[config.mk]
export PLATFORM = asap7
export DESIGN_NAME = pu_result_packer
export DESIGN_NICKNAME = d
export VERILOG_FILES = /design/src/rtl/pu_result_packer.sv
export SDC_FILE = /design/constraint.sdc
export NUM_CORES = 1
export LEC_CHECK = 0
export ABC_AREA = 1
export BUFFER_PORTS_ARGS = -buffer_cell BUFx2_ASAP7_75t_R
export CAP_MARGIN = 20
export CORE_AREA = 1 1 29.5 29.7
export CORNER = TC
export DETAILED_ROUTE_END_ITERATION = 7
export DIE_AREA = 0 0 30.5 30.7
export GPL_TIMING_DRIVEN = 1
export PLACE_DENSITY = 0.59
export SLEW_MARGIN = 20
export SYNTH_ARGS = -nofsm -noshare
export SYNTH_HDL_FRONTEND = slang
export SYNTH_SLANG_ARGS = --single-unit
[constraint.sdc]
# times in ps, capacitances in fF
create_clock -name clk -period 458 [get_ports clk]
set_input_delay 68.7 -clock clk [delete_from_list [all_inputs] [get_ports clk]]
set_output_delay 68.7 -clock clk [all_outputs]
set_load 1 [all_outputs]
[src/rtl/pu_result_packer.sv]
// Result packer downstream of pu: buffers 32-bit results in a FIFO and packs
// PACK consecutive words into one wide valid/ready beat. A flush request
// pushes out any partial beat with a keep mask and tags the final beat o_last.
module pu_result_packer #(
    parameter int DEPTH = 8,
    parameter int PACK  = 4
) (
    input  logic                       clk,
    input  logic                       rst_n,
    input  logic [31:0]                i_data,
    input  logic                       i_dv,
    output logic                       o_rdy,
    input  logic                       flush,
    output logic [PACK*32-1:0]         o_data,
    output logic [PACK-1:0]            o_keep,
    output logic                       o_last,
    output logic                       o_dv,
    input  logic                       i_rdy,
    output logic [15:0]                o_count,
    output logic [$clog2(DEPTH+1)-1:0] o_level
);

    localparam int LW  = $clog2(DEPTH + 1);
    localparam int PW  = $clog2(DEPTH);
    localparam int FCW = $clog2(PACK + 1);

    logic [31:0]    mem [DEPTH];
    logic [PW-1:0]  wr_ptr, rd_ptr;
    logic [LW-1:0]  level, level_nxt;
    logic [31:0]    slot [PACK];
    logic [FCW-1:0] fc;
    logic           flush_pending;
    logic           rdy_en;

    logic fifo_full, fifo_empty;
    logic accept, pop, handshake;
    logic full_beat, part_beat;
    logic fp_set, fp_clr;

    // Handshake and pack-register control, all derived from registered state
    always_comb begin
        fifo_full  = (level == LW'(DEPTH));
        fifo_empty = (level == '0);
        // rdy_en keeps o_rdy low through reset and for the first cycle after it
        o_rdy      = rdy_en && !fifo_full && !flush_pending;
        accept     = i_dv && o_rdy;
        pop        = !fifo_empty && (fc < FCW'(PACK)) && !o_dv;
        handshake  = o_dv && i_rdy;
        level_nxt  = level + LW'(accept) - LW'(pop);
        full_beat  = pop && (fc == FCW'(PACK - 1));
        // pop is impossible when the FIFO is empty, so the two beat kinds are exclusive
        part_beat  = flush_pending && fifo_empty && (fc != '0) &&
                     (fc < FCW'(PACK)) && !o_dv;
        fp_set     = flush && !flush_pending;
        // Clear after the o_last beat, or when nothing at all is left to drain
        fp_clr     = (handshake && o_last) ||
                     (flush_pending && !o_dv && (fc == '0) && fifo_empty);
    end

    // Output view of the pack register; slots beyond fc are always zero
    always_comb begin
        o_data  = '0;
        o_keep  = '0;
        o_level = level;
        for (int k = 0; k < PACK; k++) begin
            o_data[32*k +: 32] = slot[k];
            o_keep[k]          = o_dv && (fc > FCW'(k));
        end
    end

    // FIFO storage, pointers, occupancy and accepted-word counter
    always_ff @(posedge clk or negedge rst_n) begin
        if (!rst_n) begin
            for (int i = 0; i < DEPTH; i++) mem[i] <= '0;
            wr_ptr  <= '0;
            rd_ptr  <= '0;
            level   <= '0;
            o_count <= '0;
            rdy_en  <= 1'b0;
        end else begin
            rdy_en <= 1'b1;
            if (accept) begin
                mem[wr_ptr] <= i_data;
                wr_ptr      <= wr_ptr + 1'b1;
                o_count     <= o_count + 16'd1;
            end
            if (pop) rd_ptr <= rd_ptr + 1'b1;
            level <= level_nxt;
        end
    end

    // Pack register doubles as the output register; fills slot fc on each pop
    always_ff @(posedge clk or negedge rst_n) begin
        if (!rst_n) begin
            for (int k = 0; k < PACK; k++) slot[k] <= '0;
            fc     <= '0;
            o_dv   <= 1'b0;
            o_last <= 1'b0;
        end else if (handshake) begin
            for (int k = 0; k < PACK; k++) slot[k] <= '0;
            fc     <= '0;
            o_dv   <= 1'b0;
            o_last <= 1'b0;
        end else begin
            if (pop) begin
                for (int k = 0; k < PACK; k++)
                    if (fc == FCW'(k)) slot[k] <= mem[rd_ptr];
                fc <= fc + 1'b1;
            end
            if (full_beat) begin
                o_dv <= 1'b1;
                // Last only if a flush is (or is becoming) pending and nothing remains queued
                o_last <= (flush_pending || fp_set) && (level_nxt == '0);
            end else if (part_beat) begin
                o_dv   <= 1'b1;
                o_last <= 1'b1;
            end
        end
    end

    // Flush request latch; a second request while pending is ignored
    always_ff @(posedge clk or negedge rst_n) begin
        if (!rst_n)      flush_pending <= 1'b0;
        else if (fp_clr) flush_pending <= 1'b0;
        else if (fp_set) flush_pending <= 1'b1;
    end

endmodule

# --- Word-level counts from Yosys, hierarchy flattened ---
# Index checks and enable logic that the tools add are counted.
word_totals:
  word_cells: 105
  reg_bits: 417
  inputBits: 37
classes:
  n_lt_le_gt_ge: 8
  mux: 21
  addsub: 6
  n_eq_ne: 4
  n_bitwise: 2
  n_reduce_logical: 43
ops:
  columns: ["op", "n"]
  rows:
  - ["bitwise mux 256 bit", 1]
  - ["2-to-1 mux 128 bit", 2]
  - ["2-to-1 mux 32 bit", 7]
  - ["binary-select mux 32 bit (select 3 bit)", 1]
  - ["demux 32 bit (select 3 bit)", 1]
  - ["logical AND 1 bit", 22]
  - ["adder 16 x 1 -> 16 bit, second input constant", 1]
  - ["nonzero test 2 bit", 6]
  - ["adder 3 x 1 -> 3 bit, second input constant", 3]
  - [">= comparator 4 bit, second input constant", 2]
  - ["zero test 4 bit", 2]
  - ["inverter 3 -> 4 bit", 2]
  - ["AND reduction 2 bit", 4]
  - ["2-to-1 mux 1 bit", 7]
  - ["== test 3 x 2 -> 1 bit, second input constant", 2]
  - ["greater-than comparator 3 x 1 -> 1 bit, second input constant", 2]
  - ["greater-than comparator 3 x 2 -> 1 bit, second input constant", 2]
  - ["2-to-1 mux 3 bit", 2]
  - ["nonzero test 3 bit", 2]
  - ["adder 4 x 1 -> 4 bit", 1]
  - ["== test 4 bit, second input constant", 1]
  - ["zero test 1 bit", 4]
  - ["< comparator 4 x 1 -> 1 bit, second input constant", 1]
  - ["subtractor 4 x 1 -> 4 bit", 1]
  - ["4 further kinds", 5]

# --- Longest topological paths before layout ---
# Gate-level depths: netlist of run 1.
depth:
  ltp_word: 11
  depth_mapped: 14

# --- Least setup slack after synthesis of run 1 ---
# No wires, ideal clock.
synth_path:
  path_type: "register to register"
  startpoint: "register level[1] (netlist: o_level[1])"
  endpoint: "register o_last"
  stages_incl_launch_ff: 14
  n_path_buf: 0
  path_slack_ps: 58.2
  setup_ps: 22.3
  arrival_time_ps: 377.5
  path_cell_list: "DFFASRHQNx1 > NAND2x2 > OAI21x1 > INVx2 > OAI21x1 > INVx1 > OAI21x1 > INVx1 > FAx1 > INVx1 > OR3x1 > AOI21x1 > NAND3x1 > AOI21x1"
synth_via:
  elab_chain_len: 11
synth_rtl:
  columns: ["element", "line_no", "text"]
  rows:
  - ["start, declared", "29", "logic [LW-1:0] level, level_nxt;"]
  - ["start signal, assigned", "88", "level <= level_nxt;"]
  - ["== test 4 bit", "42", "fifo_full = (level == LW'(DEPTH));"]
  - ["zero test 1 bit", "45", "o_rdy = rdy_en && !fifo_full && !flush_pending;"]
  - ["logical AND 1 bit (2 in a row)", "45", null]
  - ["logical AND 1 bit", "46", "accept = i_dv && o_rdy;"]
  - ["adder 4 x 1 -> 4 bit", "49", "level_nxt = level + LW'(accept) - LW'(pop);"]
  - ["subtractor 4 x 1 -> 4 bit (*)", "49", null]
  - ["named net level_nxt[1]", "29", null]
  - ["zero test 4 bit (*)", "113", "o_last <= (flush_pending || fp_set) && (level_nxt == '0);"]
  - ["logical AND 1 bit (*)", "113", null]
  - ["2-to-1 mux 1 bit (*)", "110", "if (full_beat) begin"]
  - ["2-to-1 mux 1 bit (*)", "99", "end else if (handshake) begin"]
  - ["end signal, assigned", "113", null]
  - ["end, declared", "16", "output logic o_last,"]
# Mark *: on every way through the listed nets, which the timed path passes. The rest lies on a longest branch.
# A chain may end at the register's enable or synchronous reset.

# --- Final worst setup path of run 1 ---
# Same ends and word-level chain as after synthesis.

==> flow_summary_export.csv, run 1 <==
group,metric,value,unit
cts,numCtsBuffers,24,
floorplanning,die_h,30.70,um
timing,finalHoldViolations,0,
timing,period_minus_slack,396.0,ps
timing,setup_viol,0,
synthesis,synth-compound-area-share,0.2348,
worst_setup_path,path_class,"reg -> reg",
worst_setup_path,r2r-end,"o_last",
timing,setup_ws,62.03,ps
synthesis,synth-main-ff-cell,"DFFASRHQNx1",
synthesis,synth_top_area_cell,"DFFASRHQNx1",
synthesis,yosysSeqAreaShare,0.5183,
finish,final_cell_area,349.8,sq um
timing,max_freq,2525,MHz
cts,post_cts_resized,0,
drt,postRouteAntennaNets,0,
drt,wl_per_cell,2.276,um
grt,grt_overflow_total,0,
timing,fin_skew,12.70,ps
cts,clock-sinks,417,
finish,fillers,4161,
floorplanning,chipWidth,30.50,um
worst_setup_path,critPathTopFamily,"simple AND/OR/NAND/NOR gates",
grt,grt_pass1_vias,18657,
worst_setup_path,crit_fanout,7,
synthesis,ys_ff_latch,417,
drt,drt-total-wl,6784,um
synthesis,ys_async_sr_fraction,1.000,
cts,cts-root-buf,"BUFx8",
timing,slew_headroom,0.3426,
worst_setup_path,critPathMaxStageDelay,88,ps
worst_setup_path,regToRegSetupSlack,62,ps
run,maxCapViolations,0,
worst_setup_path,crit_arrival,475,ps
synthesis,synthAdderAreaFrac,0.0006693,
power_and_ir_drop,vdd_drop_max,5.019,mV
worst_setup_path,path_cells,"NAND2x2, OAI21x1, BUFx3, AND3x1, OAI21x1, INVx1, FAx1, INVx1, OR3x1, AOI21x1, NAND3x1, AOI21x1",
timing,slew_viol_final,0,
placed_design,dp.cells,2915,
synthesis,synth.distinct_cells,32,
timing,tightest_slew,210.4,ps
worst_setup_path,rr_startpoint,"o_level[1]",
drt,drt_iter0_markers,460,
power_and_ir_drop,finalPower,5.300,mW
cts,cts.clk_slew.worst_paths,21,ps
floorplanning,row_count,106,
worst_setup_path,endpoint_kind,"flip-flop",
placed_design,place_congestion,0.5615,
floorplanning,start_util,0.3744,
power_and_ir_drop,powerDensity,15150,nW/um^2
grt,grt_first_pass_wirelength,10410,um
worst_hold_path,min_path_type,"in -> async",
finish,area_delta_synth_final,14.71,%
power_and_ir_drop,p_leak,244.6,nW
synthesis,synth_xor_area_frac,0.009992,
placed_design,hpwlAfterDp,4505,um
finish,layout-drive-gt1-share,0.2401,
placed_design,placed_area,338.0,sq um
floorplanning,die_area,936.4,sq um
drt,vias_per_cell,6.944,
finish,final_nets,2735,
worst_setup_path,crit_path_start_kind,"flip-flop",
cts,clockBufferDepth,3,
drt,drt_pass1_iterations,4,
timing,fin_setup_tns,0,ps
cts,cts_setup_buffers,0,
grt,grt_usage,0.08569,
outcome,status,"completed",
floorplanning,ios,192,
worst_setup_path,r2r_cells,12,
synthesis,yosysWarnings,1,
synthesis,syn_avg_cell_area,0.1439,sq um
finish,n_antenna_cell,0,
synthesis,syn_inst,2119,
drt,vias,20699,
placed_design,port_buffers,191,
finish,final_cells,2981,
worst_setup_path,cp.required,537,ps
worst_setup_path,critPathBufInv,3,
synthesis,synth_comb_area_leader,"compound AO/OA/AOI/OAI gates",
placed_design,place_ws,63.48,ps
synthesis,synth_top_area_frac,0.5183,
floorplanning,fp.coreArea,814.5,sq um
synthesis,synth_area,305.0,sq um
cts,cts_tree,"built",
cts,htreeDepth,1,
timing,finalCritPeriodShare,0.8646,
drt,drcViolationCount,0,
timing,hold_ws,3.189,ps
worst_setup_path,slowest_stage,"DFFASRHQNx1",
cts,clk_latency,99,ps
synthesis,synthSimpleGateAreaFrac,0.1455,
grt,grt_max_degree,100,
synthesis,synth_area_leaders,"DFFASRHQNx1 (52%), AO21x1 (11%), OA21x2 (8.8%)",
finish,final_util,0.4295,
timing,rsz0062_at_grt,"no",
## worst register-to-register path, stage by stage, from the launching register on
cell	delay (ps)
DFFASRHQNx1	88
NAND2x2	25
OAI21x1	23
BUFx3	34
AND3x1	35
OAI21x1	18
INVx1	18
FAx1	43
INVx1	19
OR3x1	34
AOI21x1	17
NAND3x1	12
AOI21x1	13
## where the power goes
part	switching (mW)	internal, mW	leakage [nW]
Clock	0.388	0.446	15.5
Combinational	1.38	1.23	154
Sequential	0.223	1.62	74.7
Total	2.00	3.30	245
## logic make-up after synthesis
group | after synthesis
AOI/OAI and AO/OA | 745
and+or+nand+nor | 492
buffers and inverters | 444
DFF | 417
xor gates and xnor gates | 19
adders and majority gates | 1
other | 1
## Yosys cell counts, drive strengths merged (6+ instances only)
cell type and instances:
AOI21 7, NAND2 243, INV 307, DFFASRHQN 417
AND2 6, OA211 31, OAI21 46, AO21 398
XOR2 18, OA21 262, OR3 13, NOR2 213
NAND3 6, BUF 137
## final cells by class
type | count | area, sq um | area share
Tie cell | 418 | 18.28 | 0.05226
Tap cell | 266 | 7.757 | 0.02217
Clock inverter | 4 | 0.4228 | 0.001209
Inverter | 307 | 13.57 | 0.03880
Multi-Input combinational cell | 1257 | 119.2 | 0.3408
Sequential cell | 417 | 158.1 | 0.4519
Timing Repair Buffer | 272 | 22.72 | 0.06493
Clock buffer | 40 | 9.769 | 0.02792
## sequential cells by signal, indices dropped and copies added (netlist names)
signal and count:
rdy_en 1, o_dv 1, rd_ptr 3, o_data 128
o_last 1, flush_pending 1, mem 256, o_level 4
wr_ptr 3, fc 3, o_count 16
## worst max-delay path by stage
| stage | start | endpoint | slack, ps | cells after the start |
|---|---|---|---|---|
| after detailed placement | o_level[1] | o_last | 63 | 12 |
| final | o_level[1] | o_last | 62 | 12 |
| after global placement | o_level[1] | o_last | 65 | 12 |
| after floorplan | o_level[1] | o_last | 58 | 13 |
| after global routing | o_level[1] | o_last | 48 | 12 |
| after CTS | o_level[1] | o_last | 64 | 12 |
## cells in the final DEF (no fill, tap or decap)
cell type and n:
AND2x2 6, AND3x1 5, AND4x1 1, AO21x1 395, AO21x2 3, AOI21x1 7
AOI221x1 1, BUFx10 8, BUFx16f 22, BUFx2 218, BUFx3 28, BUFx6f 29
BUFx8 7, DFFASRHQNx1 417, FAx1 1, INVx1 301, INVx2 4, INVx4 3
INVx5 1, INVx6 2, NAND2x1 237, NAND2x2 6, NAND3x1 6, NOR2x1 210
NOR2x2 3, NOR3x1 5, OA211x2 31, OA21x2 262, OAI21x1 46, OR3x1 13
TIEHIx1 418, XNOR2x2 1, XOR2x2 18
## repair_timing
action | CTS | global route
endpoints found under the setup margin | 0 | 0
hold buffers | 19 | 3
endpoints found under the hold margin | 108 | 9
## per-layer routing
metal  GRT usage  wire, um
M2        0.2177      2860
M3        0.1716      3210
M4       0.01373       529
M5       0.01626       183
M6             0         0
M7             0         0
Note: power is estimated with default switching activity, not from simulation.
==> inputs of run 2 (changes only) <==
BUFFER_PORTS_ARGS = -buffer_cell BUFx4_ASAP7_75t_R   (was -buffer_cell BUFx2_ASAP7_75t_R)
GPL_TIMING_DRIVEN = 0   (was 1)
PLACE_DENSITY = 0.64   (was 0.59)
==> run 2 against run 1 <==
  * Clock power down 13%
  * Sequential power about the same
  * Hold slack better by 5.1 ps
  * First-iteration DRC count down 1.3%
  * Largest cell class unchanged
==> flow_summary_export.csv, run 2 (same netlist as run 1, synthesis figures left out) <==
group,metric,value,unit
timing,slew_headroom,0.2196,
cts,htreeDepth,1,
drt,drt_iter0_markers,454,
timing,fin_skew,10.47,ps
finish,n_antenna_cell,0,
floorplanning,ios,192,
floorplanning,die_h,30.70,um
power_and_ir_drop,p_sw_frac,0.3740,
drt,drt-total-wl,7129,um
power_and_ir_drop,powerDensity,15060,nW/um^2
cts,cts-root-buf,"BUFx8",
power_and_ir_drop,combinationalPowerShare,0.528,
timing,tightest_slew,249.7,ps
timing,slew_viol_final,0,
timing,period_minus_slack,403.3,ps
timing,max_freq,2479,MHz
worst_setup_path,crit_path_start_kind,"flip-flop",
outcome,status,"completed",
placed_design,place_congestion,0.5920,
worst_setup_path,crit_arrival,478,ps
timing,finalHoldViolations,0,
finish,largest_reg_flops,256,
cts,cts_tree,"built",
drt,vias_per_cell,6.934,
power_and_ir_drop,vdd_drop_max,5.127,mV
cts,clockBufferDepth,3,
finish,area_delta_synth_final,18.32,%
run,maxCapViolations,0,
cts,cts.clk_slew.worst_paths,18,ps
worst_setup_path,endpoint_kind,"flip-flop",
finish,final_nets,2800,
power_and_ir_drop,finalPower,5.434,mW
drt,drcViolationCount,0,
grt,grt_first_pass_wirelength,10810,um
finish,final_util,0.4431,
drt,vias,21085,
floorplanning,fp.coreArea,814.5,sq um
drt,wl_per_cell,2.344,um
cts,numCtsBuffers,23,
cts,clock-sinks,417,
grt,grt_max_degree,109,
timing,setup_viol,0,
power_and_ir_drop,power.switching,2.033,mW
placed_design,hpwlAfterDp,5367,um
cts,clk_latency,96,ps
timing,rsz0062_at_grt,"no",
finish,final_cell_mix,"TIEHIx1 (418), DFFASRHQNx1 (417), AO21x1 (395)",
grt,grt_usage,0.09004,
finish,regMostFlops,"mem",
worst_setup_path,cp.required,533,ps
grt,grt_pass1_vias,19330,
worst_setup_path,path_class,"reg -> reg",
finish,final_common_cell,"TIEHIx1",
floorplanning,start_util,0.3744,
power_and_ir_drop,clockPowerShare,0.134,
drt,drt_pass1_iterations,6,
power_and_ir_drop,power.share.sequential,0.338,
power_and_ir_drop,p_int,3.401,mW
placed_design,port_buffers,191,
drt,postRouteAntennaNets,0,
finish,layout-drive-gt1-share,0.2562,
floorplanning,die_area,936.4,sq um
timing,finalCritPeriodShare,0.8806,
floorplanning,chipWidth,30.50,um
finish,fillers,4073,
power_and_ir_drop,p_leak,267.2,nW
worst_hold_path,min_path_type,"in -> reg",
floorplanning,row_count,106,
grt,grt_overflow_total,0,
worst_setup_path,crit_fanout,5,
[run 2: cell count changes in the layout (fill, tap and decap cells not counted), moves of 4 or more]
cell,change
BUFx4,+190
BUFx2,-140
BUFx10,-8
BUFx6f,+6
BUFx12f,+5
INVx3,+5
BUFx4f,+4
[run 2: metal layers]
layer  routed length, um  global-route usage  vias up
M2                  2684              0.2206    11986
M4                   747             0.01627      168
M3                  3470              0.1840     1329
M7                     0                   0        -
M1                     -                   -     7598
M6                     0                   0        2
M5                   227             0.01881        2
[run 2: final timing paths]
check                                 start     endpoint  slack, ps  cells past startpoint
worst max-delay path             o_level[1]       o_last         55                     13
worst min-delay path              i_data[4]      mem[68]          8                      2
worst max register to register   o_level[1]       o_last         55                     13
worst min register to register  o_count[13]  o_count[13]         62                      1
max in group asynchronous             rst_n       mem[6]        213                      5
min in group asynchronous             rst_n   o_data[25]         16                      3
[run 2: critical path, stage by stage, from the launching register on]
cell,delay (ps)
DFFASRHQNx1,89
NAND2x2,37
OAI21x1,24
INVx2,15
OAI21x1,26
INVx1,19
OAI21x1,16
INVx1,18
FAx1,42
INVx1,18
OR3x1,33
AOI21x1,17
NAND3x1,14
AOI21x1,13
[run 2: per-stage QoR]
| step | hold slack [ps] | cell area (sq um) | cells | setup TNS [ps] | worst slack (ps) |
|---|---|---|---|---|---|
| after floorplan | 47.54 | 323.2 | 2536 | 0 | 58.15 |
| after global placement | 62.30 | 350.5 | 2993 | -7724 | -50.92 |
| after detailed placement | 63.75 | 351.9 | 2996 | 0 | 14.99 |
| after CTS | 1.202 | 360.6 | 3038 | 0 | 9.908 |
| after global routing | 3.193 | 360.9 | 3041 | 0 | 33.14 |
| final | 8.257 | 360.9 | 3041 | 0 | 54.68 |
[run 2: layout make-up]
type                       count  area [sq um]  area share
timing repair buffer         201         21.49     0.05956
sequential                   417         158.1      0.4381
tie                          418         18.28     0.05067
inverter                     307         13.54     0.03754
multi-input combinational   1257         119.2      0.3304
clock buffer                  31         7.829     0.02170
tap                          266         7.757     0.02149
buffer                       137         14.07     0.03899
clock inverter                 7        0.5686    0.001576
[run 2: power groups by stage]
stage	clock network [mW]	logic [mW]	registers (mW)
after floorplan	0	2.18	1.83
after global placement	0	2.82	1.86
after detailed placement	0	2.86	1.86
after CTS	0.736	2.87	1.84
after global routing	0.766	3.01	1.85
final	0.729	2.87	1.83
[run 2: what timing repair did]
| item | CTS | global route |
|---|---|---|
| resized for setup | 0 | 0 |
| endpoints found under the setup margin | 0 | 1 |
| hold buffers | 4 | 0 |
| endpoints found under the hold margin | 102 | 0 |
| setup buffers | 0 | 3 |
==> inputs of run 3 (changes only) <==
PLACE_DENSITY = default   (was 0.64)
PLACE_DENSITY_LB_ADDON = 0.05   (was default)
==> run 3 against run 2 <==
  * Sequential cell count did not move
  * Clock skew up 1.7 ps
  * Worst setup slack improved by 5.1 ps
  * Total power grew 1.8%
  * Critical path depth did not move
  * Critical endpoint unchanged
  * Largest cell class unchanged
==> flow_summary_export.csv, run 3 (same netlist as run 1, synthesis figures left out) <==
group,metric,value,unit
floorplanning,start_util,0.3744,
drt,postRouteAntennaNets,0,
run,maxCapViolations,0,
floorplanning,die_area,936.4,sq um
placed_design,placed_area,352.3,sq um
grt,grt_usage,0.09392,
drt,drt-total-wl,7419,um
worst_hold_path,min_path_type,"in -> reg",
power_and_ir_drop,combinationalPowerShare,0.518,
power_and_ir_drop,power.share.sequential,0.331,
finish,fillers,4192,
drt,vias_per_cell,6.866,
cts,clk_latency,99,ps
timing,finalCritPeriodShare,0.8694,
power_and_ir_drop,p_int,3.489,mW
floorplanning,fp.coreArea,814.5,sq um
drt,wl_per_cell,2.434,um
cts,clockBufferDepth,3,
timing,setup_ws,59.80,ps
grt,grt_overflow_total,0,
drt,wl_m3,3405,um
power_and_ir_drop,p_leak,272.2,nW
floorplanning,row_count,106,
finish,multi_input_area,119.2,sq um
timing,slew_headroom,0.2689,
placed_design,port_buffers,191,
cts,cts_tree,"built",
finish,regMostFlops,"mem",
timing,slew_viol_final,0,
drt,drcViolationCount,0,
floorplanning,ios,192,
timing,rsz0062_at_grt,"no",
timing,fin_skew,12.14,ps
finish,largest_reg_flops,256,
power_and_ir_drop,power.switching,2.042,mW
floorplanning,chipWidth,30.50,um
cts,numCtsBuffers,25,
worst_setup_path,critPathBufInv,4,
placed_design,place_ws,11.35,ps
worst_setup_path,path_cells,"NAND2x2, OAI21x1, INVx2, OAI21x1, INVx1, OAI21x1, INVx1, FAx1, INVx1, OR3x1, AOI21x1, NAND3x1, AOI21x1",
placed_design,hpwlAfterDp,5479,um
finish,area_delta_synth_final,19.34,%
finish,layout-drive-gt1-share,0.2581,
cts,htreeDepth,1,
placed_design,place_congestion,0.5625,
finish,final_cell_area,364.0,sq um
cts,cts-root-buf,"BUFx8",
power_and_ir_drop,clockPowerShare,0.151,
floorplanning,die_h,30.70,um
finish,ff_latch_area,158.1,sq um
timing,max_freq,2511,MHz
finish,n_antenna_cell,0,
drt,top_layer_used,"M5",
grt,grt_first_pass_wirelength,11080,um
grt,grt_max_degree,110,
drt,m4_length,524,um
worst_setup_path,critPathTopFamily,"compound AO/OA/AOI/OAI gates",
timing,tightest_slew,233.9,ps
worst_setup_path,path_class,"reg -> reg",
power_and_ir_drop,p_sw_frac,0.3692,
worst_setup_path,slowest_stage,"DFFASRHQNx1",
worst_setup_path,crit_path_start_kind,"flip-flop",
timing,setup_viol,0,
cts,cts.clk_slew.worst_paths,17,ps
cts,clock-sinks,417,
finish,final_common_cell,"TIEHIx1",
worst_setup_path,cp.required,538,ps
power_and_ir_drop,vdd_drop_max,4.829,mV
finish,final_cell_mix,"TIEHIx1 (418), DFFASRHQNx1 (417), AO21x1 (395)",
drt,drt_pass1_iterations,3,
grt,grt_pass1_vias,18782,
drt,m2Wirelength,3299,um
outcome,status,"completed",
drt,vias,20927,
worst_setup_path,crit_arrival,478,ps
worst_setup_path,crit_fanout,5,
finish,final_nets,2805,
power_and_ir_drop,finalPower,5.531,mW
timing,period_minus_slack,398.2,ps
worst_setup_path,critPathMaxStageDelay,88,ps
drt,drt_iter0_markers,357,
worst_setup_path,endpoint_kind,"flip-flop",
timing,finalHoldViolations,0,
power_and_ir_drop,powerDensity,15200,nW/um^2
==> run 3: changes by cell type in the layout (fill, tap and decap cells not counted) <==
cell and change:
BUFx2 -4, INVx3 -3, BUFx12f +1, BUFx16f +3, BUFx24 +2, BUFx10 +5
INVx4 -1, INVx6 +2, BUFx8 +2
==> run 3: worst paths after layout <==
| check | start | end | slack, ps | cells after the start |
|---|---|---|---|---|
| max reg2reg | o_level[1] | o_last | 60 | 13 |
| min in group asynchronous | rst_n | o_data[27] | 9 | 3 |
| min reg2reg | o_count[13] | o_count[13] | 61 | 1 |
| max in group asynchronous | rst_n | mem[15] | 284 | 4 |
| max | o_level[1] | o_last | 60 | 13 |
| min | i_data[4] | mem[4] | 8 | 2 |
==> run 3: stage by stage <==
step	hold slack, ps	std cells	utilization	setup TNS, ps
6_report	7.853	3048	0.4469	0
5_1_grt	0.8465	3048	0.4469	0
4_1_cts	0.7574	3042	0.4453	0
3_5_place_dp	61.98	2997	0.4326	0
3_3_place_gp	60.82	2993	0.4303	-8993
2_1_floorplan	47.54	2536	-	0
==> run 3: layout make-up <==
class / count / area share
plain buffers: 137 / 0.03866
clock buffers: 37 / 0.02644
clock inverters: 5 / 0.001362
inverters: 307 / 0.03721
multi-input cells: 1257 / 0.3276
flip-flops and latches: 417 / 0.4343
well taps: 266 / 0.02131
tie cells: 418 / 0.05023
repair buffers: 204 / 0.06285
==> run 3: power by group through the flow <==
stage / combinational [mW] / clock, mW / sequential [mW]
6_report: 2.87 / 0.833 / 1.83
3_3_place_gp: 2.85 / 0 / 1.87
3_5_place_dp: 2.87 / 0 / 1.86
5_1_grt: 3.02 / 0.878 / 1.85
2_1_floorplan: 2.18 / 0 / 1.83
4_1_cts: 2.88 / 0.848 / 1.83
==> run 3: what timing repair did <==
| item | CTS | global route |
|---|---|---|
| setup buffers | 0 | 3 |
| hold buffers | 3 | 0 |
| hold endpoints to repair | 55 | 0 |
| resized for setup | 0 | 0 |
| endpoints found under the setup margin | 0 | 1 |
==> run 3: per-layer routing <==
layer,global-route usage,up-vias
M1,-,7610
M2,0.2482,12253
M3,0.1819,936
M4,0.01414,128
M5,0.01652,0
M6,0,0
M7,0,-
